This run uses the ASAP7 PDK with modified .lib files. The gates' delay, capacitance and power values were changed, so the results differ from those of the original ASAP7. The other PDK files (.lef, .gds, wire RC) are unchanged.

<file path="src/rtl/writeback_unit_pkg.sv">
// Shared types and defaults for the writeback path.
//   DWIDTH_DEF   default writeback data width
//   REG_W        register index width
//   reg_idx_t    architectural register index
//   wb_entry_t   buffered load result {rd, data} at the default width
package writeback_unit_pkg;

   localparam int DWIDTH_DEF = 32;
   localparam int REG_W      = 5;
   localparam int NUM_REGS   = 32;

   typedef logic [REG_W-1:0] reg_idx_t;

   typedef struct packed {
      reg_idx_t              rd;
      logic [DWIDTH_DEF-1:0] data;
   } wb_entry_t;

endpackage

</file>
<file path="src/rtl/writeback_unit_fifo.sv">
// Circular FIFO holding load results waiting for the register-file write port.
// Pointers carry an extra wrap bit so full and empty are distinguishable.
//   clk, rst          clock, synchronous active-high reset
//   push, push_data   write an entry at the tail (caller guarantees !full)
//   pop               drop the head entry (caller guarantees !empty)
//   head_data         current head entry
//   full, empty       occupancy flags
module wb_fifo #(
   parameter int DEPTH = 4,
   parameter int WIDTH = 37
) (
   input  logic             clk,
   input  logic             rst,
   input  logic             push,
   input  logic [WIDTH-1:0] push_data,
   input  logic             pop,
   output logic [WIDTH-1:0] head_data,
   output logic             full,
   output logic             empty
);

   localparam int AW = $clog2(DEPTH);

   logic [WIDTH-1:0] mem_q [DEPTH];
   logic [AW:0]      wr_ptr_q;
   logic [AW:0]      rd_ptr_q;

   assign empty     = (wr_ptr_q == rd_ptr_q);
   assign full      = (wr_ptr_q[AW] != rd_ptr_q[AW]) &&
                      (wr_ptr_q[AW-1:0] == rd_ptr_q[AW-1:0]);
   assign head_data = mem_q[rd_ptr_q[AW-1:0]];

   always_ff @(posedge clk) begin
      if (rst) begin
         wr_ptr_q <= '0;
         rd_ptr_q <= '0;
      end else begin
         if (push) wr_ptr_q <= wr_ptr_q + 1'b1;
         if (pop)  rd_ptr_q <= rd_ptr_q + 1'b1;
      end
   end

   // Storage needs no reset: entries are only read between push and pop.
   always_ff @(posedge clk) begin
      if (push) mem_q[wr_ptr_q[AW-1:0]] <= push_data;
   end

endmodule

</file>
<file path="src/rtl/writeback_unit.sv">
// Register-file writeback stage merging ALU results and buffered load results.
// ALU results have priority and no backpressure; load results queue in a FIFO.
// A starve counter stalls the ALU when a buffered load waits too long.
// A pending-register scoreboard tracks dispatched loads not yet written back.
//   clk, rst                             clock, synchronous active-high reset
//   alu_valid_i/alu_rd_i/alu_data_i      ALU result
//   mem_valid_i/mem_rd_i/mem_data_i      load result, handshake with mem_ready_o
//   pend_set_i/pend_rd_i                 load dispatched, destination pending
//   rs1_i/rs2_i -> rs1_busy_o/rs2_busy_o scoreboard queries (combinational)
//   alu_stall_o                          ALU must not present a result next cycle
//   regwren_o/rd_o/datawb_o              registered register-file write port
module writeback_unit
   import writeback_unit_pkg::*;
#(
   parameter int DWIDTH       = DWIDTH_DEF,
   parameter int DEPTH        = 4,
   parameter int STARVE_LIMIT = 8
) (
   input  logic              clk,
   input  logic              rst,
   input  logic              alu_valid_i,
   input  logic [4:0]        alu_rd_i,
   input  logic [DWIDTH-1:0] alu_data_i,
   input  logic              mem_valid_i,
   input  logic [4:0]        mem_rd_i,
   input  logic [DWIDTH-1:0] mem_data_i,
   output logic              mem_ready_o,
   input  logic              pend_set_i,
   input  logic [4:0]        pend_rd_i,
   input  logic [4:0]        rs1_i,
   input  logic [4:0]        rs2_i,
   output logic              rs1_busy_o,
   output logic              rs2_busy_o,
   output logic              alu_stall_o,
   output logic              regwren_o,
   output logic [4:0]        rd_o,
   output logic [DWIDTH-1:0] datawb_o
);

   localparam int EW = REG_W + DWIDTH;
   localparam int CW = $clog2(STARVE_LIMIT + 1);

   logic              fifo_push;
   logic              fifo_pop;
   logic              fifo_full;
   logic              fifo_empty;
   logic [EW-1:0]     fifo_head;
   reg_idx_t          head_rd;
   logic [DWIDTH-1:0] head_data;

   logic              wb_sel;
   reg_idx_t          sel_rd;
   logic [DWIDTH-1:0] sel_data;

   logic [NUM_REGS-1:0] pending_q;
   logic [NUM_REGS-1:0] pending_d;
   logic [CW-1:0]       starve_q;

   assign mem_ready_o = !fifo_full && !rst;
   assign fifo_push   = mem_valid_i && mem_ready_o;
   assign fifo_pop    = !rst && !alu_valid_i && !fifo_empty;
   assign head_rd     = fifo_head[EW-1:DWIDTH];
   assign head_data   = fifo_head[DWIDTH-1:0];

   wb_fifo #(
      .DEPTH (DEPTH),
      .WIDTH (EW)
   ) u_fifo (
      .clk       (clk),
      .rst       (rst),
      .push      (fifo_push),
      .push_data ({mem_rd_i, mem_data_i}),
      .pop       (fifo_pop),
      .head_data (fifo_head),
      .full      (fifo_full),
      .empty     (fifo_empty)
   );

   always_comb begin
      wb_sel   = alu_valid_i || fifo_pop;
      sel_rd   = head_rd;
      sel_data = head_data;
      if (alu_valid_i) begin
         sel_rd   = alu_rd_i;
         sel_data = alu_data_i;
      end
   end

   // A selected rd=0 still updates rd_o/datawb_o but never raises the enable.
   always_ff @(posedge clk) begin
      if (rst) begin
         regwren_o <= 1'b0;
         rd_o      <= '0;
         datawb_o  <= '0;
      end else if (wb_sel) begin
         regwren_o <= (sel_rd != '0);
         rd_o      <= sel_rd;
         datawb_o  <= sel_data;
      end else begin
         regwren_o <= 1'b0;
      end
   end

   // Set is applied after clear so a same-register set wins.
   always_comb begin
      pending_d = pending_q;
      if (fifo_pop)   pending_d[head_rd]   = 1'b0;
      if (pend_set_i) pending_d[pend_rd_i] = 1'b1;
      pending_d[0] = 1'b0;
   end

   always_ff @(posedge clk) begin
      if (rst) pending_q <= '0;
      else     pending_q <= pending_d;
   end

   assign rs1_busy_o = !rst && (pending_q[rs1_i] ||
                       (pend_set_i && (pend_rd_i == rs1_i) && (rs1_i != '0)));
   assign rs2_busy_o = !rst && (pending_q[rs2_i] ||
                       (pend_set_i && (pend_rd_i == rs2_i) && (rs2_i != '0)));

   always_ff @(posedge clk) begin
      if (rst || fifo_empty || fifo_pop) begin
         starve_q <= '0;
      end else if (starve_q != CW'(STARVE_LIMIT)) begin
         starve_q <= starve_q + 1'b1;
      end
   end

   // The counter holds at the limit until a pop, so the stall clears one
   // cycle after that pop.
   always_ff @(posedge clk) begin
      if (rst) alu_stall_o <= 1'b0;
      else     alu_stall_o <= !fifo_pop && (starve_q == CW'(STARVE_LIMIT));
   end

endmodule

</file>
<file path="config.mk">
export PLATFORM = asap7
export DESIGN_NAME = writeback_unit
export DESIGN_NICKNAME = d
export VERILOG_FILES = /design/src/rtl/writeback_unit_pkg.sv /design/src/rtl/writeback_unit_fifo.sv /design/src/rtl/writeback_unit.sv
export SDC_FILE = /design/constraint.sdc
export NUM_CORES = 1
export LEC_CHECK = 0
export BUFFER_PORTS_ARGS = -buffer_cell BUFx2_ASAP7_75t_R
export CORE_AREA = 1.5 1.5 18.4 18.6
export CORNER = WC
export DETAILED_ROUTE_END_ITERATION = 8
export DIE_AREA = 0 0 19.9 20.1
export PLACE_DENSITY = 0.82
export SLEW_MARGIN = 20
export SYNTH_ARGS = -nofsm -noshare
export SYNTH_HDL_FRONTEND = slang
export SYNTH_SLANG_ARGS = --single-unit
export WC_NLDM_LIB_FILES = /design/modified/asap7sc7p5t_AO_RVT_SS_nldm_211120.lib /design/modified/asap7sc7p5t_INVBUF_RVT_SS_nldm_220122.lib /design/modified/asap7sc7p5t_OA_RVT_SS_nldm_211120.lib /design/modified/asap7sc7p5t_SIMPLE_RVT_SS_nldm_211120.lib /design/modified/asap7sc7p5t_SEQ_RVT_SS_nldm_220123.lib
</file>
<file path="constraint.sdc">
# times in ps, capacitances in fF
create_clock -name clk -period 300 [get_ports clk]
set_input_delay 30 -clock clk [delete_from_list [all_inputs] [get_ports clk]]
set_output_delay 30 -clock clk [all_outputs]
set_load 1 [all_outputs]
</file>
<file path="asap7_excerpts/config.mk">
# Excerpt of asap7/config.mk
# A value set with ?= is a default, which the design's own settings replace.
export DONT_USE_CELLS          = *x1p*_ASAP7* *xp*_ASAP7*
export DONT_USE_CELLS          += SDF* ICG*
export IO_PLACER_H             ?= M4
export IO_PLACER_V             ?= M5
export PLACE_DENSITY ?= 0.60
export MIN_ROUTING_LAYER       ?= M2
export MIN_CLK_ROUTING_LAYER   ?= M4
export MAX_ROUTING_LAYER       ?= M7
</file>
<file path="asap7_excerpts/tech.lef">
# Excerpt of asap7/lef/asap7_tech_1x_201209.lef
LAYER M2
  TYPE ROUTING ;
  DIRECTION HORIZONTAL ;
  WIDTH 0.018 ;
  PITCH 0.045 0.036 ;
END M2
LAYER M3
  TYPE ROUTING ;
  DIRECTION VERTICAL ;
  PITCH 0.036 ;
  WIDTH 0.018 ;
END M3
LAYER M4
  TYPE ROUTING ;
  DIRECTION HORIZONTAL ;
  PITCH 0.048 ;
  WIDTH 0.024 ;
END M4
LAYER M5
  TYPE ROUTING ;
  DIRECTION VERTICAL ;
  PITCH 0.048 ;
  WIDTH 0.024 ;
END M5
LAYER M6
  TYPE ROUTING ;
  DIRECTION HORIZONTAL ;
  PITCH 0.064 ;
  WIDTH 0.032 ;
END M6
LAYER M7
  TYPE ROUTING ;
  DIRECTION VERTICAL ;
  PITCH 0.064 ;
  WIDTH 0.032 ;
  TYPE ROUTING ;
  DIRECTION VERTICAL ;
END M7
# Excerpt of asap7/lef/asap7sc7p5t_28_R_1x_220121a.lef
SITE asap7sc7p5t
  CLASS CORE ;
  SIZE 0.054 BY 0.270 ;
END asap7sc7p5t
</file>
<file path="asap7_excerpts/setRC.tcl">
# Excerpt of asap7/setRC.tcl
# Resistance in kohm and capacitance in fF, per um of wire. Final timing uses extracted values instead.
set_layer_rc -layer M2 -resistance 4.62311E-02 -capacitance 1.84542E-01
set_layer_rc -layer M3 -resistance 3.63251E-02 -capacitance 1.53955E-01
set_layer_rc -layer M4 -resistance 2.03083E-02 -capacitance 1.89434E-01
set_layer_rc -layer M5 -resistance 1.93005E-02 -capacitance 1.71593E-01
set_layer_rc -layer M6 -resistance 1.18619E-02 -capacitance 1.76146E-01
set_layer_rc -layer M7 -resistance 1.25311E-02 -capacitance 1.47030E-01
set_wire_rc -signal -resistance 3.23151E-02 -capacitance 1.73323E-01
set_wire_rc -clock -resistance 5.13971E-02 -capacitance 1.44549E-01
</file>
<file path="asap7_excerpts/modified/cells.lib">
/* Modified .lib (not the original ASAP7 values) */
/* An excerpt, not the whole library; the values are the modified ones that the flow read. It holds,
   for a selection of cell families, the type with the most total area after synthesis (run 1). Some
   cells of the worst setup path after synthesis (run 1) are included. Delay tables are given for
   some arcs of that path, cut to the rows and columns near its slews and loads. Where several
   tables fit an arc's edges, the slowest sets its delay; tables that set no delay on this path are
   left out. The other tables are samples, cut to their first index points. All files have the units
   and conditions of the first. Other cells, attributes and tables are omitted. */
/* /design/modified/asap7sc7p5t_AO_RVT_SS_nldm_211120.lib (modified) */
library (asap7sc7p5t_AO_RVT_SS_nldm_211120) {
  delay_model : table_lookup;
  capacitive_load_unit (1,ff);
  leakage_power_unit : "1pW";
  time_unit : "1ps";
  voltage_unit : "1V";
  nom_voltage : 0.63;
  lu_table_template (delay_template_7x7_x1) {
    variable_1 : input_net_transition;
    variable_2 : total_output_net_capacitance;
  }
  power_lut_template (power_template_7x7_x1) {
    variable_1 : input_transition_time;
    variable_2 : total_output_net_capacitance;
  }
  cell (AO21x1_ASAP7_75t_R) {
    area : 0.08748;
    leakage_power () {
      value : 1084.99;
    }
    pin (Y) {
      direction : output;
      function : "(A1 * A2) + (B)";
      max_capacitance : 46.08;
      internal_power () {
        related_pin : "B";
        when : "(!A1 * !A2)";
        rise_power (power_template_7x7_x1) {
          index_1 ("5, 10, 20");
          index_2 ("0.72, 1.44");
          values ( \
            "0.0751363, 0.0776012", \
            "0.0729599, 0.0755201", \
            "0.0689583, 0.0712235" \
          );
        }
      }
    }
    pin (A1) {
      direction : input;
      capacitance : 0.545376;
      rise_capacitance : 0.545376;
      fall_capacitance : 0.537484;
    }
    pin (A2) {
      direction : input;
      capacitance : 0.559947;
      rise_capacitance : 0.559695;
      fall_capacitance : 0.559947;
    }
    pin (B) {
      direction : input;
      capacitance : 0.560889;
      rise_capacitance : 0.556861;
      fall_capacitance : 0.560889;
    }
  }
  cell (AO31x2_ASAP7_75t_R) {
    area : 0.23328;
    pin (Y) {
      direction : output;
      function : "(A1 * A2 * A3) + (B)";
      max_capacitance : 92.16;
      timing () {
        related_pin : "A2";
        timing_sense : positive_unate;
        timing_type : combinational;
        cell_fall (delay_template_7x7_x1) {
          index_1 ("10, 20, 40");
          index_2 ("1.44, 2.88");
          values ( \
            "19.3604, 22.3644", \
            "20.9888, 23.985", \
            "23.9913, 27.0073" \
          );
        }
      }
    }
    pin (A1) {
      direction : input;
      capacitance : 1.08634;
      rise_capacitance : 1.0772;
      fall_capacitance : 1.08634;
    }
    pin (A2) {
      direction : input;
      capacitance : 1.00934;
      rise_capacitance : 1.00934;
      fall_capacitance : 1.00686;
    }
    pin (A3) {
      direction : input;
      capacitance : 0.999455;
      rise_capacitance : 0.999455;
      fall_capacitance : 0.994552;
    }
    pin (B) {
      direction : input;
      capacitance : 0.910773;
      rise_capacitance : 0.910773;
      fall_capacitance : 0.910328;
    }
  }
}
/* /design/modified/asap7sc7p5t_INVBUF_RVT_SS_nldm_220122.lib (modified) */
library (asap7sc7p5t_INVBUF_RVT_SS_nldm_211120) {
  lu_table_template (delay_template_7x7_x1) {
    variable_1 : input_net_transition;
    variable_2 : total_output_net_capacitance;
  }
  cell (BUFx2_ASAP7_75t_R) {
    area : 0.0729;
    leakage_power () {
      value : 848.655;
    }
    pin (Y) {
      direction : output;
      function : "A";
      max_capacitance : 92.16;
      timing () {
        related_pin : "A";
        timing_sense : positive_unate;
        timing_type : combinational;
        cell_rise (delay_template_7x7_x1) {
          index_1 ("5, 10");
          index_2 ("1.44, 2.88");
          values ( \
            "14.8883, 18.1199", \
            "16.0456, 19.2916" \
          );
        }
      }
    }
    pin (A) {
      direction : input;
      capacitance : 0.46598;
      rise_capacitance : 0.46598;
      fall_capacitance : 0.465865;
    }
  }
  cell (INVx1_ASAP7_75t_R) {
    area : 0.04374;
    leakage_power () {
      value : 374.794;
    }
    pin (Y) {
      direction : output;
      function : "!A";
      max_capacitance : 46.08;
      timing () {
        related_pin : "A";
        timing_sense : negative_unate;
        timing_type : combinational;
        cell_rise (delay_template_7x7_x1) {
          index_1 ("5, 10");
          index_2 ("0.72, 1.44, 2.88");
          values ( \
            "5.7629, 8.48151, 13.8496", \
            "6.78919, 9.52656, 14.9008" \
          );
        }
      }
    }
    pin (A) {
      direction : input;
      capacitance : 0.538252;
      rise_capacitance : 0.538252;
      fall_capacitance : 0.537644;
    }
  }
}
/* /design/modified/asap7sc7p5t_OA_RVT_SS_nldm_211120.lib (modified) */
library (asap7sc7p5t_OA_RVT_SS_nldm_211120) {
  lu_table_template (delay_template_7x7_x1) {
    variable_1 : input_net_transition;
    variable_2 : total_output_net_capacitance;
  }
  power_lut_template (power_template_7x7_x1) {
    variable_1 : input_transition_time;
    variable_2 : total_output_net_capacitance;
  }
  cell (OA211x2_ASAP7_75t_R) {
    area : 0.11664;
    leakage_power () {
      value : 965.23;
    }
    pin (Y) {
      direction : output;
      function : "(A1 * B * C) + (A2 * B * C)";
      max_capacitance : 92.16;
      timing () {
        related_pin : "A1";
        timing_sense : positive_unate;
        timing_type : combinational;
        cell_rise (delay_template_7x7_x1) {
          index_1 ("5, 10, 20");
          index_2 ("1.44, 2.88, 5.76");
          values ( \
            "23.0787, 27.0586, 33.7207", \
            "23.9251, 27.8952, 34.5654", \
            "25.7314, 29.7132, 36.3717" \
          );
        }
      }
      internal_power () {
        related_pin : "C";
        when : "(!A1 * A2 * B)";
        rise_power (power_template_7x7_x1) {
          index_1 ("5, 10");
          index_2 ("1.44, 2.88, 5.76");
          values ( \
            "0.106711, 0.109507, 0.113483", \
            "0.106209, 0.109014, 0.113027" \
          );
        }
      }
    }
    pin (A1) {
      direction : input;
      capacitance : 0.49777;
      rise_capacitance : 0.495059;
      fall_capacitance : 0.49777;
    }
    pin (A2) {
      direction : input;
      capacitance : 0.529543;
      rise_capacitance : 0.529543;
      fall_capacitance : 0.529048;
    }
    pin (B) {
      direction : input;
      capacitance : 0.401436;
      rise_capacitance : 0.401436;
      fall_capacitance : 0.395929;
    }
    pin (C) {
      direction : input;
      capacitance : 0.412672;
      rise_capacitance : 0.412672;
      fall_capacitance : 0.405096;
    }
  }
}
/* /design/modified/asap7sc7p5t_SIMPLE_RVT_SS_nldm_211120.lib (modified) */
library (asap7sc7p5t_SIMPLE_RVT_SS_nldm_211120) {
  lu_table_template (delay_template_7x7_x1) {
    variable_1 : input_net_transition;
    variable_2 : total_output_net_capacitance;
  }
  cell (AND2x2_ASAP7_75t_R) {
    area : 0.08748;
    leakage_power () {
      value : 1377.66;
    }
    pin (Y) {
      direction : output;
      function : "(A * B)";
      max_capacitance : 92.16;
      timing () {
        related_pin : "B";
        timing_sense : positive_unate;
        timing_type : combinational;
        cell_rise (delay_template_7x7_x1) {
          index_1 ("10, 20");
          index_2 ("1.44, 2.88");
          values ( \
            "24.3066, 28.9659", \
            "26.9472, 31.5937" \
          );
        }
      }
    }
    pin (A) {
      direction : input;
      capacitance : 0.420646;
      rise_capacitance : 0.420646;
      fall_capacitance : 0.410925;
    }
    pin (B) {
      direction : input;
      capacitance : 0.460965;
      rise_capacitance : 0.460495;
      fall_capacitance : 0.460965;
    }
  }
  cell (NAND2x1_ASAP7_75t_R) {
    area : 0.08748;
    leakage_power () {
      value : 785.323;
    }
    pin (Y) {
      direction : output;
      function : "(!A) + (!B)";
      max_capacitance : 46.08;
      timing () {
        related_pin : "A";
        timing_sense : negative_unate;
        timing_type : combinational;
        cell_rise (delay_template_7x7_x1) {
          index_1 ("5, 10, 20");
          index_2 ("0.72, 1.44");
          values ( \
            "13.5866, 17.8947", \
            "15.079, 19.4241", \
            "18.29, 22.6087" \
          );
        }
      }
    }
    pin (A) {
      direction : input;
      capacitance : 0.786164;
      rise_capacitance : 0.786164;
      fall_capacitance : 0.758557;
    }
    pin (B) {
      direction : input;
      capacitance : 0.785777;
      rise_capacitance : 0.785699;
      fall_capacitance : 0.785777;
    }
  }
  cell (NOR2x1_ASAP7_75t_R) {
    area : 0.08748;
    leakage_power () {
      value : 1230.8;
    }
    pin (Y) {
      direction : output;
      function : "(!A * !B)";
      max_capacitance : 46.08;
      timing () {
        related_pin : "A";
        timing_sense : negative_unate;
        timing_type : combinational;
        cell_rise (delay_template_7x7_x1) {
          index_1 ("5, 10, 20");
          index_2 ("0.72, 1.44");
          values ( \
            "7.25124, 9.6693", \
            "8.09994, 10.5359", \
            "9.56914, 12.0233" \
          );
        }
      }
    }
    pin (A) {
      direction : input;
      capacitance : 0.817978;
      rise_capacitance : 0.79439;
      fall_capacitance : 0.817978;
    }
    pin (B) {
      direction : input;
      capacitance : 0.831419;
      rise_capacitance : 0.831419;
      fall_capacitance : 0.82992;
    }
  }
  cell (OR3x1_ASAP7_75t_R) {
    area : 0.08748;
    leakage_power () {
      value : 1105.6;
    }
    pin (Y) {
      direction : output;
      function : "(A) + (B) + (C)";
      max_capacitance : 46.08;
      timing () {
        related_pin : "C";
        timing_sense : positive_unate;
        timing_type : combinational;
        cell_fall (delay_template_7x7_x1) {
          index_1 ("10, 20");
          index_2 ("0.72, 1.44, 2.88");
          values ( \
            "30.5554, 34.3708, 40.6142", \
            "31.94, 35.7495, 41.979" \
          );
        }
      }
    }
    pin (A) {
      direction : input;
      capacitance : 0.42836;
      rise_capacitance : 0.42836;
      fall_capacitance : 0.427782;
    }
    pin (B) {
      direction : input;
      capacitance : 0.398504;
      rise_capacitance : 0.393361;
      fall_capacitance : 0.398504;
    }
    pin (C) {
      direction : input;
      capacitance : 0.398911;
      rise_capacitance : 0.391942;
      fall_capacitance : 0.398911;
    }
  }
  cell (XNOR2x2_ASAP7_75t_R) {
    area : 0.16038;
    leakage_power () {
      value : 2328.77;
    }
    pin (Y) {
      direction : output;
      function : "(A * B) + (!A * !B)";
      max_capacitance : 92.16;
      timing () {
        related_pin : "B";
        timing_sense : negative_unate;
        timing_type : combinational;
        when : "!A";
        cell_fall (delay_template_7x7_x1) {
          index_1 ("40, 80");
          index_2 ("1.44, 2.88");
          values ( \
            "46.0241, 50.2294", \
            "51.8197, 56.0008" \
          );
        }
      }
    }
    pin (A) {
      direction : input;
      capacitance : 0.84806;
      rise_capacitance : 0.847294;
      fall_capacitance : 0.84806;
    }
    pin (B) {
      direction : input;
      capacitance : 0.807264;
      rise_capacitance : 0.807264;
      fall_capacitance : 0.727229;
    }
  }
}
/* /design/modified/asap7sc7p5t_SEQ_RVT_SS_nldm_220123.lib (modified) */
library (asap7sc7p5t_SEQ_RVT_SS_nldm_220123) {
  lu_table_template (delay_template_7x7) {
    variable_1 : input_net_transition;
    variable_2 : total_output_net_capacitance;
  }
  power_lut_template (passive_power_template_7x1) {
    variable_1 : input_transition_time;
  }
  cell (DFFHQNx1_ASAP7_75t_R) {
    area : 0.2916;
    leakage_power () {
      value : 1668.57;
    }
    pin (QN) {
      direction : output;
      function : "IQN";
      max_capacitance : 46.08;
      timing () {
        related_pin : "CLK";
        timing_sense : non_unate;
        timing_type : rising_edge;
        cell_rise (delay_template_7x7) {
          index_1 ("5, 10, 20");
          index_2 ("2.88, 5.76");
          values ( \
            "49.8662, 61.6885", \
            "50.8785, 62.6987", \
            "52.9341, 64.759" \
          );
        }
      }
    }
    pin (CLK) {
      direction : input;
      capacitance : 0.451104;
      rise_capacitance : 0.451033;
      fall_capacitance : 0.451104;
      internal_power () {
        when : "(!D * !QN)";
        fall_power (passive_power_template_7x1) {
          index_1 ("5, 10");
          values ( \
            "0.279807, 0.278503" \
          );
        }
      }
    }
    pin (D) {
      direction : input;
      capacitance : 0.529973;
      rise_capacitance : 0.529973;
      fall_capacitance : 0.523844;
    }
    ff (IQN,IQNN) {
      clocked_on : "CLK";
      next_state : "!D";
    }
  }
}
</file>
Results with the modified .lib:
The excerpt's cells in the synthesized netlist (run 1)
{"lib_cell": "DFFHQNx1", "n": 230, "total_area_um2": 67.068}
{"lib_cell": "OA211x2", "n": 123, "total_area_um2": 14.347}
{"lib_cell": "AO21x1", "n": 163, "total_area_um2": 14.259}
{"lib_cell": "NOR2x1", "n": 161, "total_area_um2": 14.084}
{"lib_cell": "NAND2x1", "n": 127, "total_area_um2": 11.110}
{"lib_cell": "INVx1", "n": 153, "total_area_um2": 6.692}
{"lib_cell": "AND2x2", "n": 58, "total_area_um2": 5.074}
{"lib_cell": "BUFx2", "n": 55, "total_area_um2": 4.010}
{"lib_cell": "OR3x1", "n": 44, "total_area_um2": 3.849}
{"lib_cell": "XNOR2x2", "n": 12, "total_area_um2": 1.925}
{"lib_cell": "AO31x2", "n": 1, "total_area_um2": 0.233}
{"lib_cell": "types not in the excerpt (30)", "n": 227, "total_area_um2": 25.646}
{"lib_cell": "all cells", "n": 1354, "total_area_um2": 168.297}

Slew, load and delay along the worst setup path after synthesis (run 1)
OpenSTA, ideal clock, no wires.
{"block": "synth_path_start", "path_type": "flip-flop to flip-flop", "launch_clk_at_ps": 0.0}
{"lib_cell": "DFFHQNx1", "pins": "CLK to QN", "edges": "rise to rise", "input_transition_ps": 0.0, "load_cap_fF": 3.85, "cell_delay_ps": 52.8}
{"lib_cell": "XNOR2x2", "pins": "B to Y", "edges": "rise to fall", "input_transition_ps": 40.2, "load_cap_fF": 1.48, "cell_delay_ps": 46.2}
{"lib_cell": "AO31x2", "pins": "A2 to Y", "edges": "fall to fall", "input_transition_ps": 14.4, "load_cap_fF": 2.67, "cell_delay_ps": 22.6}
{"lib_cell": "OR3x1", "pins": "C to Y", "edges": "fall to fall", "input_transition_ps": 13.1, "load_cap_fF": 2.11, "cell_delay_ps": 37.7}
{"lib_cell": "OR2x2", "pins": "B to Y", "edges": "fall to fall", "input_transition_ps": 22.5, "load_cap_fF": 1.31, "cell_delay_ps": 27.0}
{"lib_cell": "XOR2x2", "pins": "B to Y", "edges": "fall to rise", "input_transition_ps": 11.8, "load_cap_fF": 0.46, "cell_delay_ps": 34.7}
{"lib_cell": "AND2x2", "pins": "B to Y", "edges": "rise to rise", "input_transition_ps": 10.1, "load_cap_fF": 0.53, "cell_delay_ps": 21.4}
{"block": "synth_capture", "arrival_time_ps": 242.4, "t_required_ps": 284.6, "path_slack_ps": 42.2}

Results with the modified .lib:
==> key figures, run 1 <==
Timing
  – Period utilisation layout: 1.11
  – Slew margin rel.: 0.568
  – Unrepaired setup endpoints after global routing: yes
  – Setup WS post-layout: -32.9 ps
  – Post-Route Skew: 6.46 ps
  – Slew Limit Fails: 0
  – WHS: 3.53 ps
  – Measured slew at the worst slew-check pin: 138 ps
  – Period minus WS final: 333 ps
  – Setup total negative slack: -61.5 ps
  – Fin. Hold Viols: 0
  – Setup violators final: 2
  – Fmax: 3.00 GHz

Die
  – Core Footprint: 282 um2
  – # IOs: 136
  – Die Ht: 20.1 um
  – Starting Density: 0.597
  – Die Area: 400 um2
  – Site Rows: 62
  – Die W: 19.9 um

Clocking
  – Clk root buf: BUFx4
  – CTS tree: built
  – Clock sinks: 230
  – CTS Buf Count: 30
  – Worst-path clk slew: 14 ps
  – Worst-Skew Late Latency: 82 ps
  – Longest Clk Path Bufs: 3
  – CTS H-tree depth: 1

Placement
  – Gpl congestion: 0.569
  – Dpl cell area: 176 um2
  – Cells after DPL: 1550
  – I/O Buffers: 135
  – Placed wire-length estimate: 2.31 mm

Worst setup path
  – Cell Chain, Critical Path: NAND2x1, OA211x2, OR3x1, AND2x2, AO221x1, OA211x2, BUFx3
  – Crit. End Element: output port
  – CP required: 270 ps
  – Worst EP arrival: 303 ps
  – Crit-path max FO: 2
  – Cell mode on critical path: OA211x2
  – Cell at the slowest stage of the critical path: DFFHQNx1
  – Slowest cell delay on critical path: 46 ps
  – Worst Setup Start Kind: register
  – CP Class: register to output port

Power and ir drop
  – Pwr/cell area: 7990 mW/mm2
  – Worst vdd ir: 0.00365 V
  – Tot Pwr: 1.56 mW
  – LEAKAGE: 1350 nW

Synthesis
  – Netlist Area Pre-Place: 168 um2
  – Post-Synthesis Cells: 1354
  – Compound-gate portion of the synthesized area: 0.242
  – Syn Area/Cell: 0.124 um2
  – Yosys warns: 1
  – XOR/XNOR Fraction of Synth Area: 0.0174
  – Largest family of logic cells by synthesized area: simple AND/OR/NAND/NOR gates
  – Yosys cell types: 41
  – Adder-cell area share of the yosys netlist: 0
  – FF+latch count, synth: 230
  – Seq/Total Area, Yosys: 0.399
  – Simple-Gate Fraction of Synth Area: 0.245
  – Post-synth net total: 1448

Final layout
  – Share of layout cells above drive strength 1: 0.406
  – Final antenna diode count: 0
  – Reg area: 67.1 um2
  – Fill cells: 1472
  – Footprint of the multi-input gates: 84.8 um2
  – Design area: 195 um2
  – Layout Nets: 1715
  – Final Non-Filler Cells: 1768
  – Area growth syn-to-layout: 16.1%

Min path
  – Worst Hold Class: primary input to register

GRT
  – Number of global-route vias before repair: 11200
  – Largest net degree at the start of global routing: 60
  – First-pass GRT wire length: 5.39 mm
  – Global-route usage over all layers: 0.101
  – Total grt overflow: 0

Routing
  – DRT Wirelength: 3.50 mm
  – DRC: 0
  – Post-route ant nets: 0
  – First DRT Iteration DRCs: 346
  – Post-DR vias/cell: 7.06
  – DRT Pass-1 Iters: 4
  – Wire per inst: 1.98 um
  – Routed via count: 12500

Run status
  – Status: complete, but fails checks
  – Failing checks: negative setup slack

Job
  – Max Cap Viol: 0
## synthesized netlist by cell type (all sizes together)
cell type	count	area (um2)
NAND3	2	0.321
AO33	1	0.146
AND4	7	0.714
DFFHQN	230	67.1
OR5	4	0.467
XNOR2	13	2.10
AO21	223	20.4
OA211	123	14.3
NOR2	162	14.2
AND5	2	0.233
OR3	44	3.85
AND2	61	5.51
NAND2	127	11.1
OA31	1	0.219
OAI21	3	0.350
BUF	98	9.61
OR2	8	0.700
OA21	4	0.408
AND3	40	3.73
XOR2	5	0.831
AO32	15	1.75
INV	155	6.82
OR4	3	0.306
AOI211	2	0.350
AO31	1	0.233
AO22	2	0.262
AO221	2	0.292
AOI21	15	1.75
AOI221	1	0.204
## report_power, final
part / internal, mW / leakage (nW) / switching, mW
clock: 0.201 / 59.6 / 0.257
sequential: 0.578 / 366 / 0.0784
combinational: 0.247 / 920 / 0.200
## cells by family (layout without fill, tap and decap cells)
group | Yosys count | count (layout)
xor gates and xnor gates | 18 | 18
DFF | 230 | 230
and+or+nand+nor | 460 | 460
buffers and inverters | 253 | 543
AOI/OAI and AO/OA | 393 | 393
## worst max-delay path, delay by kind of cell (launching register included)
kind / cells / cell delay (ps)
simple gates: 3 / 64
flops: 1 / 46
buf+inv: 1 / 16
compound gates: 3 / 92
## state kept, by name, summed over array words and instances (netlist names), named ones only
name	count
u_fifo.mem_q	148
datawb_o	32
pending_q	31
rd_o	5
starve_q	4
u_fifo.rd_ptr_q	3
u_fifo.wr_ptr_q	3
alu_stall_o	1
regwren_o	1
## through the flow
| step | setup slack, ps | utilization |
|---|---|---|
| 6_report | -32.9 | 0.693 |
| 5_1_grt | -42.4 | 0.693 |
| 3_3_place_gp | 24.4 | 0.624 |
| 3_5_place_dp | 23.3 | 0.624 |
| 4_1_cts | -34.9 | 0.682 |
| 2_1_floorplan | 42.2 | - |
## per-layer routing
layer	up-vias	wire, um	track usage
M1	5043	-	-
M2	6625	1320	0.235
M3	693	1700	0.208
M4	119	363	0.0209
M5	0	121	0.0235
M6	0	0	0
M7	-	0	0
## placed cells by master, fill, tap and decap left out, types with 7 or more instances in the layout
cell	n
BUFx6f	14
AO21x1	163
AND4x1	7
AND2x2	58
OR3x1	44
OA211x2	123
AOI21x1	15
BUFx2	305
INVx1	153
XNOR2x2	12
AND3x1	38
NOR2x1	161
BUFx3	25
OR2x2	8
AO21x2	60
BUFx8	27
BUFx4f	9
DFFHQNx1	229
NAND2x1	127
AO32x1	15
## layout make-up
class | instances | area share
clock inverters | 4 | 0.00157
inverters | 155 | 0.0349
repair buffers | 333 | 0.131
well taps | 124 | 0.0185
clock buffers | 51 | 0.0366
multi-input cells | 871 | 0.434
flip-flops and latches | 230 | 0.343
## final timing paths
| path | slack [ps] | cells past startpoint | to | start |
|---|---|---|---|---|
| setup / recovery | -33 | 7 | rs1_busy_o | pending_q[3] |
| hold / removal | 4 | 4 | u_fifo.wr_ptr_q[0] | mem_valid_i |
| setup reg to reg | 14 | 8 | datawb_o[2] | register |
| hold reg to reg | 55 | 1 | pending_q[29] | pending_q[29] |
## timing repair
action                                  4_1_cts  5_1_grt
pin swaps                                     4        1
setup buffers                                 2        0
gates resized for setup                       2        0
endpoints found under the setup margin        2        2
hold endpoints to repair                    187       59
hold buffers                                118       43
(Power assumes the default switching activity.)
==> inputs of run 2 (changes only) <==
--- a/config.mk
+++ b/config.mk
@@ -5,7 +5,7 @@
 export SDC_FILE = /design/constraint.sdc
 export NUM_CORES = 1
 export LEC_CHECK = 0
-export BUFFER_PORTS_ARGS = -buffer_cell BUFx2_ASAP7_75t_R
+export BUFFER_PORTS_ARGS = -buffer_cell BUFx3_ASAP7_75t_R
 export CORE_AREA = 1.5 1.5 18.4 18.6
 export CORNER = WC
 export DETAILED_ROUTE_END_ITERATION = 8
Results with the modified .lib:
==> key figures, run 2 (synthesis results as in run 1) <==
Final layout
  – Layout Nets: 1780 (+3.8%)
  – Share of layout cells above drive strength 1: 0.428 (+0.0219)
  – Final antenna diode count: 0 (unchanged)
  – Layout Utilization: 0.716 (+0.0235)
  – Area growth syn-to-layout: 20.1%
  – Max reg flops: 148 (unchanged)
  – Design area: 202 um2 (+3.4%)
  – Commonest non-fill, non-tap cells in the layout: 229 x DFFHQNx1, 229 x BUFx2, 165 x BUFx3

Run status
  – Failing checks: negative setup slack
  – Status: complete, but fails checks

GRT
  – Global-route usage over all layers: 0.105 (+0.00444)
  – Number of global-route vias before repair: 11700 (+4.5%)
  – Total grt overflow: 0 (unchanged)
  – First-pass GRT wire length: 5.63 mm (+4.4%)
  – Largest net degree at the start of global routing: 58 (-3.3%)

Routing
  – DRC: 0 (unchanged)
  – M4 routed WL: 376 um (+3.6%)
  – Top sig layer: M5
  – Wire per inst: 1.95 um (-1.8%)
  – DRT Wirelength: 3.56 mm (+1.7%)
  – DRT Pass-1 Iters: 4 (unchanged)
  – Routed via count: 12800 (+2.3%)
  – M3 wire length: 1.74 mm (+2.1%)
  – Post-route ant nets: 0 (unchanged)
  – M2 WL: 1.33 mm (+0.53%)
  – First DRT Iteration DRCs: 367 (+6.1%)
  – Post-DR vias/cell: 6.97 (-1.2%)

Die
  – # IOs: 136 (unchanged)
  – Starting Density: 0.597 (unchanged)
  – Die Area: 400 um2 (unchanged)
  – Die Ht: 20.1 um (unchanged)
  – Core Footprint: 282 um2 (unchanged)
  – Die W: 19.9 um (unchanged)
  – Site Rows: 62 (unchanged)

Timing
  – Fin. Hold Viols: 0 (unchanged)
  – Period utilisation layout: 1.10 (-0.00887)
  – Period minus WS final: 330 ps (-2.66 ps)
  – Setup violators final: 2 (unchanged)
  – Unrepaired setup endpoints after global routing: yes
  – Measured slew at the worst slew-check pin: 134 ps (-4.48 ps)
  – Slew Limit Fails: 0 (unchanged)
  – Slew margin rel.: 0.582 (+0.0140)
  – Post-Route Skew: 8.80 ps (+2.34 ps)
  – Fmax: 3.03 GHz (+0.81%)
  – Setup WS post-layout: -30.2 ps (+2.66 ps)

Clocking
  – PostCTS Resize Cnt: 0 (-2)
  – Clock sinks: 230 (unchanged)
  – CTS Buf Count: 30 (unchanged)
  – CTS H-tree depth: 1 (unchanged)
  – Worst-Skew Late Latency: 87 ps (+4 ps)
  – Clk root buf: BUFx4
  – Worst-path clk slew: 13 ps (about the same)
  – CTS tree: built
  – Longest Clk Path Bufs: 3 (unchanged)

Job
  – Max Cap Viol: 0 (unchanged)

Worst setup path
  – Crit-path max FO: 3 (+1)
  – Crit. End Element: output port
  – CP required: 270 ps (about the same)
  – Worst EP arrival: 300 ps (-3 ps)
  – CP Class: register to output port
  – Worst Setup Start Kind: register

Placement
  – Dpl cell area: 178 um2 (+1.1%)
  – I/O Buffers: 135 (unchanged)
  – Pre-CTS setup slack: 20.5 ps (-2.88 ps)
  – Gpl congestion: 0.561 (-1.5%)
  – Placed wire-length estimate: 2.28 mm (-1.2%)

Power and ir drop
  – Pwr/cell area: 7840 mW/mm2 (-1.9%)
  – LEAKAGE: 1410 nW (+4.5%)
  – Worst vdd ir: 0.00390 V (+6.9%)

Min path
  – Worst Hold Class: primary input to register
[run 2: cell types whose count changed in the layout (fill, tap and decap cells not counted), sizes merged]
cell,delta
BUF,+63
CKINVDC,+1
INV,-1
[run 2: final cells by class]
type	count	area, um2
clock buffer	49	6.94
clock inverter	4	0.569
fill	1443	80.0
inverter	155	6.82
multi-input combinational	871	84.8
sequential	230	67.1
tap	124	3.62
timing repair buffer	398	32.2
[run 2: path summary, 6_finish.rpt]
check | startpoint | endpoint | slack (ps) | depth (start not counted)
worst max-delay path | pending_q[16] | rs1_busy_o | -30 | 6
worst min-delay path | alu_rd_i[0] | regwren_o | 5 | 4
worst max register to register | register | datawb_o[2] | 14 | 8
worst min register to register | pending_q[28] | pending_q[28] | 55 | 1
[run 2: worst max-delay path, cell delays in order (launching register included)]
cell      delay (ps)
DFFHQNx1          51
NAND2x1           14
AO33x2            38
OR4x1             42
AND2x2            25
OA211x2           28
BUFx3             16
[run 2: metrics by stage]
stage | setup TNS [ps] | hold WS, ps | power [mW] | instances
floorplan | 0 | 39.1 | 1.03 | 1354
detailed placement | 0 | 53.7 | 1.09 | 1551
finish | -56.2 | 5.05 | 1.58 | 1831
CTS | -59.0 | 0.0608 | 1.58 | 1809
global placement | 0 | 52.8 | 1.09 | 1551
global route | -78.9 | 0.526 | 1.65 | 1831
[run 2: power breakdown]
part           switching (mW)  internal, mW
Sequential             0.0789         0.578
Clock                   0.259         0.196
Combinational           0.208         0.263
Total                   0.545          1.04
[run 2: timing repair]
action,4_1_cts,5_1_grt
setup endpoints to repair,2,2
hold buffers,202,20
cloned,0,0
setup buffers,3,2
endpoints found under the hold margin,207,44
pin swaps,8,1
[run 2: layer usage]
layer,vias up,track usage
M1,5173,-
M2,6730,0.243
M3,750,0.219
M4,116,0.0218
M5,0,0.0250
M6,0,0
M7,-,0
==> inputs of run 3 (changes only) <==
--- a/config.mk
+++ b/config.mk
@@ -11,6 +11,7 @@
 export DETAILED_ROUTE_END_ITERATION = 8
 export DIE_AREA = 0 0 19.9 20.1
 export PLACE_DENSITY = 0.82
+export SKIP_LAST_GASP = 1
 export SLEW_MARGIN = 20
 export SYNTH_ARGS = -nofsm -noshare
 export SYNTH_HDL_FRONTEND = slang
Results with the modified .lib:
==> key figures, run 3 (synthesis results as in run 1) <==
Clocking
  – Clk root buf: BUFx4
  – Worst-path clk slew: 13 ps (about the same)
  – CTS H-tree depth: 1 (unchanged)
  – Clock sinks: 230 (unchanged)
  – CTS Buf Count: 30 (unchanged)
  – Longest Clk Path Bufs: 3 (unchanged)
  – CTS tree: built
  – PostCTS Resize Cnt: 0 (unchanged)
  – Worst-Skew Late Latency: 87 ps (about the same)

GRT
  – First-pass GRT wire length: 5.63 mm (unchanged)
  – Number of global-route vias before repair: 11700 (+0.017%)
  – Largest net degree at the start of global routing: 58 (unchanged)
  – Global-route usage over all layers: 0.105 (unchanged)
  – Total grt overflow: 0 (unchanged)

Timing
  – Slew margin rel.: 0.584 (+0.00260)
  – Post-Route Skew: 9.00 ps (+0.192 ps)
  – Measured slew at the worst slew-check pin: 133 ps (-0.831 ps)
  – Period minus WS final: 330 ps (-0.437 ps)
  – Unrepaired setup endpoints after global routing: yes
  – Period utilisation layout: 1.10 (-0.00146)
  – Setup violators final: 2 (unchanged)
  – Setup WS post-layout: -29.8 ps (+0.437 ps)
  – Fin. Hold Viols: 0 (unchanged)
  – Fmax: 3.03 GHz (+0.13%)
  – Slew Limit Fails: 0 (unchanged)

Job
  – Max Cap Viol: 0 (unchanged)

Routing
  – First DRT Iteration DRCs: 395 (+7.6%)
  – DRT Pass-1 Iters: 4 (unchanged)
  – Post-route ant nets: 0 (unchanged)
  – DRC: 0 (unchanged)
  – M4 routed WL: 365 um (-2.9%)
  – Routed via count: 12700 (-0.40%)
  – Wire per inst: 1.95 um (+0.17%)
  – DRT Wirelength: 3.57 mm (+0.17%)
  – M2 WL: 1.34 mm (+0.68%)
  – Post-DR vias/cell: 6.95 (-0.40%)
  – M3 wire length: 1.74 mm (+0.40%)

Final layout
  – Reg area: 67.1 um2 (unchanged)
  – Area growth syn-to-layout: 20.1% (unchanged)
  – Footprint of the multi-input gates: 84.8 um2 (unchanged)
  – Share of layout cells above drive strength 1: 0.428 (unchanged)
  – Commonest non-fill, non-tap cells in the layout: 229 x DFFHQNx1, 229 x BUFx2, 165 x BUFx3
  – Layout Nets: 1780 (unchanged)
  – Layout Utilization: 0.716 (unchanged)
  – Max reg flops: 148 (unchanged)
  – Fill cells: 1443 (unchanged)
  – Final antenna diode count: 0 (unchanged)

Die
  – Die Area: 400 um2 (unchanged)
  – Core Footprint: 282 um2 (unchanged)
  – Starting Density: 0.597 (unchanged)
  – # IOs: 136 (unchanged)
  – Die Ht: 20.1 um (unchanged)
  – Die W: 19.9 um (unchanged)
  – Site Rows: 62 (unchanged)

Placement
  – Gpl congestion: 0.561 (unchanged)
  – Placed wire-length estimate: 2.28 mm (unchanged)
  – I/O Buffers: 135 (unchanged)
  – Pre-CTS setup slack: 20.5 ps (unchanged)

Worst setup path
  – Crit. End Element: output port
  – Worst reg2reg setup slack: 14 ps (about the same)
  – CP required: 270 ps (about the same)
  – Crit path from: pending_q[16]
  – CP Class: register to output port
  – Worst EP arrival: 300 ps (about the same)
  – Crit-path max FO: 3 (unchanged)
  – Worst Setup Start Kind: register
  – Register-to-Register Path Depth: 8 (unchanged)
  – R2R Path End: datawb_o[2]

Power and ir drop
  – Pwr/cell area: 7840 mW/mm2 (about the same)
  – LEAKAGE: 1410 nW (unchanged)
  – Tot Pwr: 1.58 mW (about the same)
  – Worst vdd ir: 0.00390 V (about the same)

Min path
  – Hold-critical path depth: 4 (unchanged)
  – Worst Hold Class: primary input to register
  – Worst hold start: alu_rd_i[0]
  – Hold path endpoint: regwren_o

Run status
  – Failing checks: negative setup slack
  – Status: complete, but fails checks
==> run 3: cell counts in the layout (fill, tap and decap cells not counted) <==
Identical to the previous run, type by type.
==> run 3: area by class of cell <==
class	count	area share
Inverter	155	0.0338
Clock buffer	49	0.0343
Clock inverter	4	0.00281
Timing Repair Buffer	398	0.159
Multi-Input combinational cell	871	0.420
Tap cell	124	0.0179
Sequential cell	230	0.332
==> run 3: metrics by stage <==
stage	instance area [um2]	hold slack, ps	instances	TNS [ps]
after floorplan	168	39.1	1354	0
after global placement	178	52.8	1551	0
after detailed placement	178	53.7	1551	0
after CTS	200	0.0608	1809	-60.2
after global routing	202	0.526	1831	-78.9
final	202	5.44	1831	-55.9
==> run 3: timing repair <==
| item | CTS | global route |
|---|---|---|
| endpoints found under the hold margin | 207 | 44 |
| pin swaps | 5 | 2 |
| setup buffers | 3 | 2 |
| endpoints found under the setup margin | 2 | 2 |
| gates cloned | 0 | 0 |
| hold buffers | 202 | 20 |
==> run 3: power by group <==
group	total (mW)	leakage (nW)	switching (mW)	internal, mW
logic	0.472	982	0.208	0.263
clock network	0.455	58.4	0.258	0.196
registers	0.657	366	0.0789	0.578
==> run 3: how the worst max path moves through the flow <==
stage | to | slack (ps) | cells past startpoint
finish | rs1_busy_o | -30 | 6
global route | rs1_busy_o | -42 | 7
CTS | rs1_busy_o | -31 | 7
detailed placement | datawb_o[2] | 20 | 8
global placement | datawb_o[2] | 24 | 8
floorplan | u_fifo.rd_ptr_q[2] | 42 | 6
==> run 3: routing by layer <==
layer / global-route usage / part of all wire
M2: 0.243 / 0.37
M3: 0.219 / 0.49
M4: 0.0218 / 0.10
M5: 0.0250 / 0.035
M6: 0 / 0
M7: 0 / 0
==> run 3: worst max-delay path, stage by stage (launching register included) <==
cell	delay [ps]
DFFHQNx1	51
NAND2x1	14
AO33x2	38
OR4x1	42
AND2x2	25
OA211x2	28
BUFx3	16
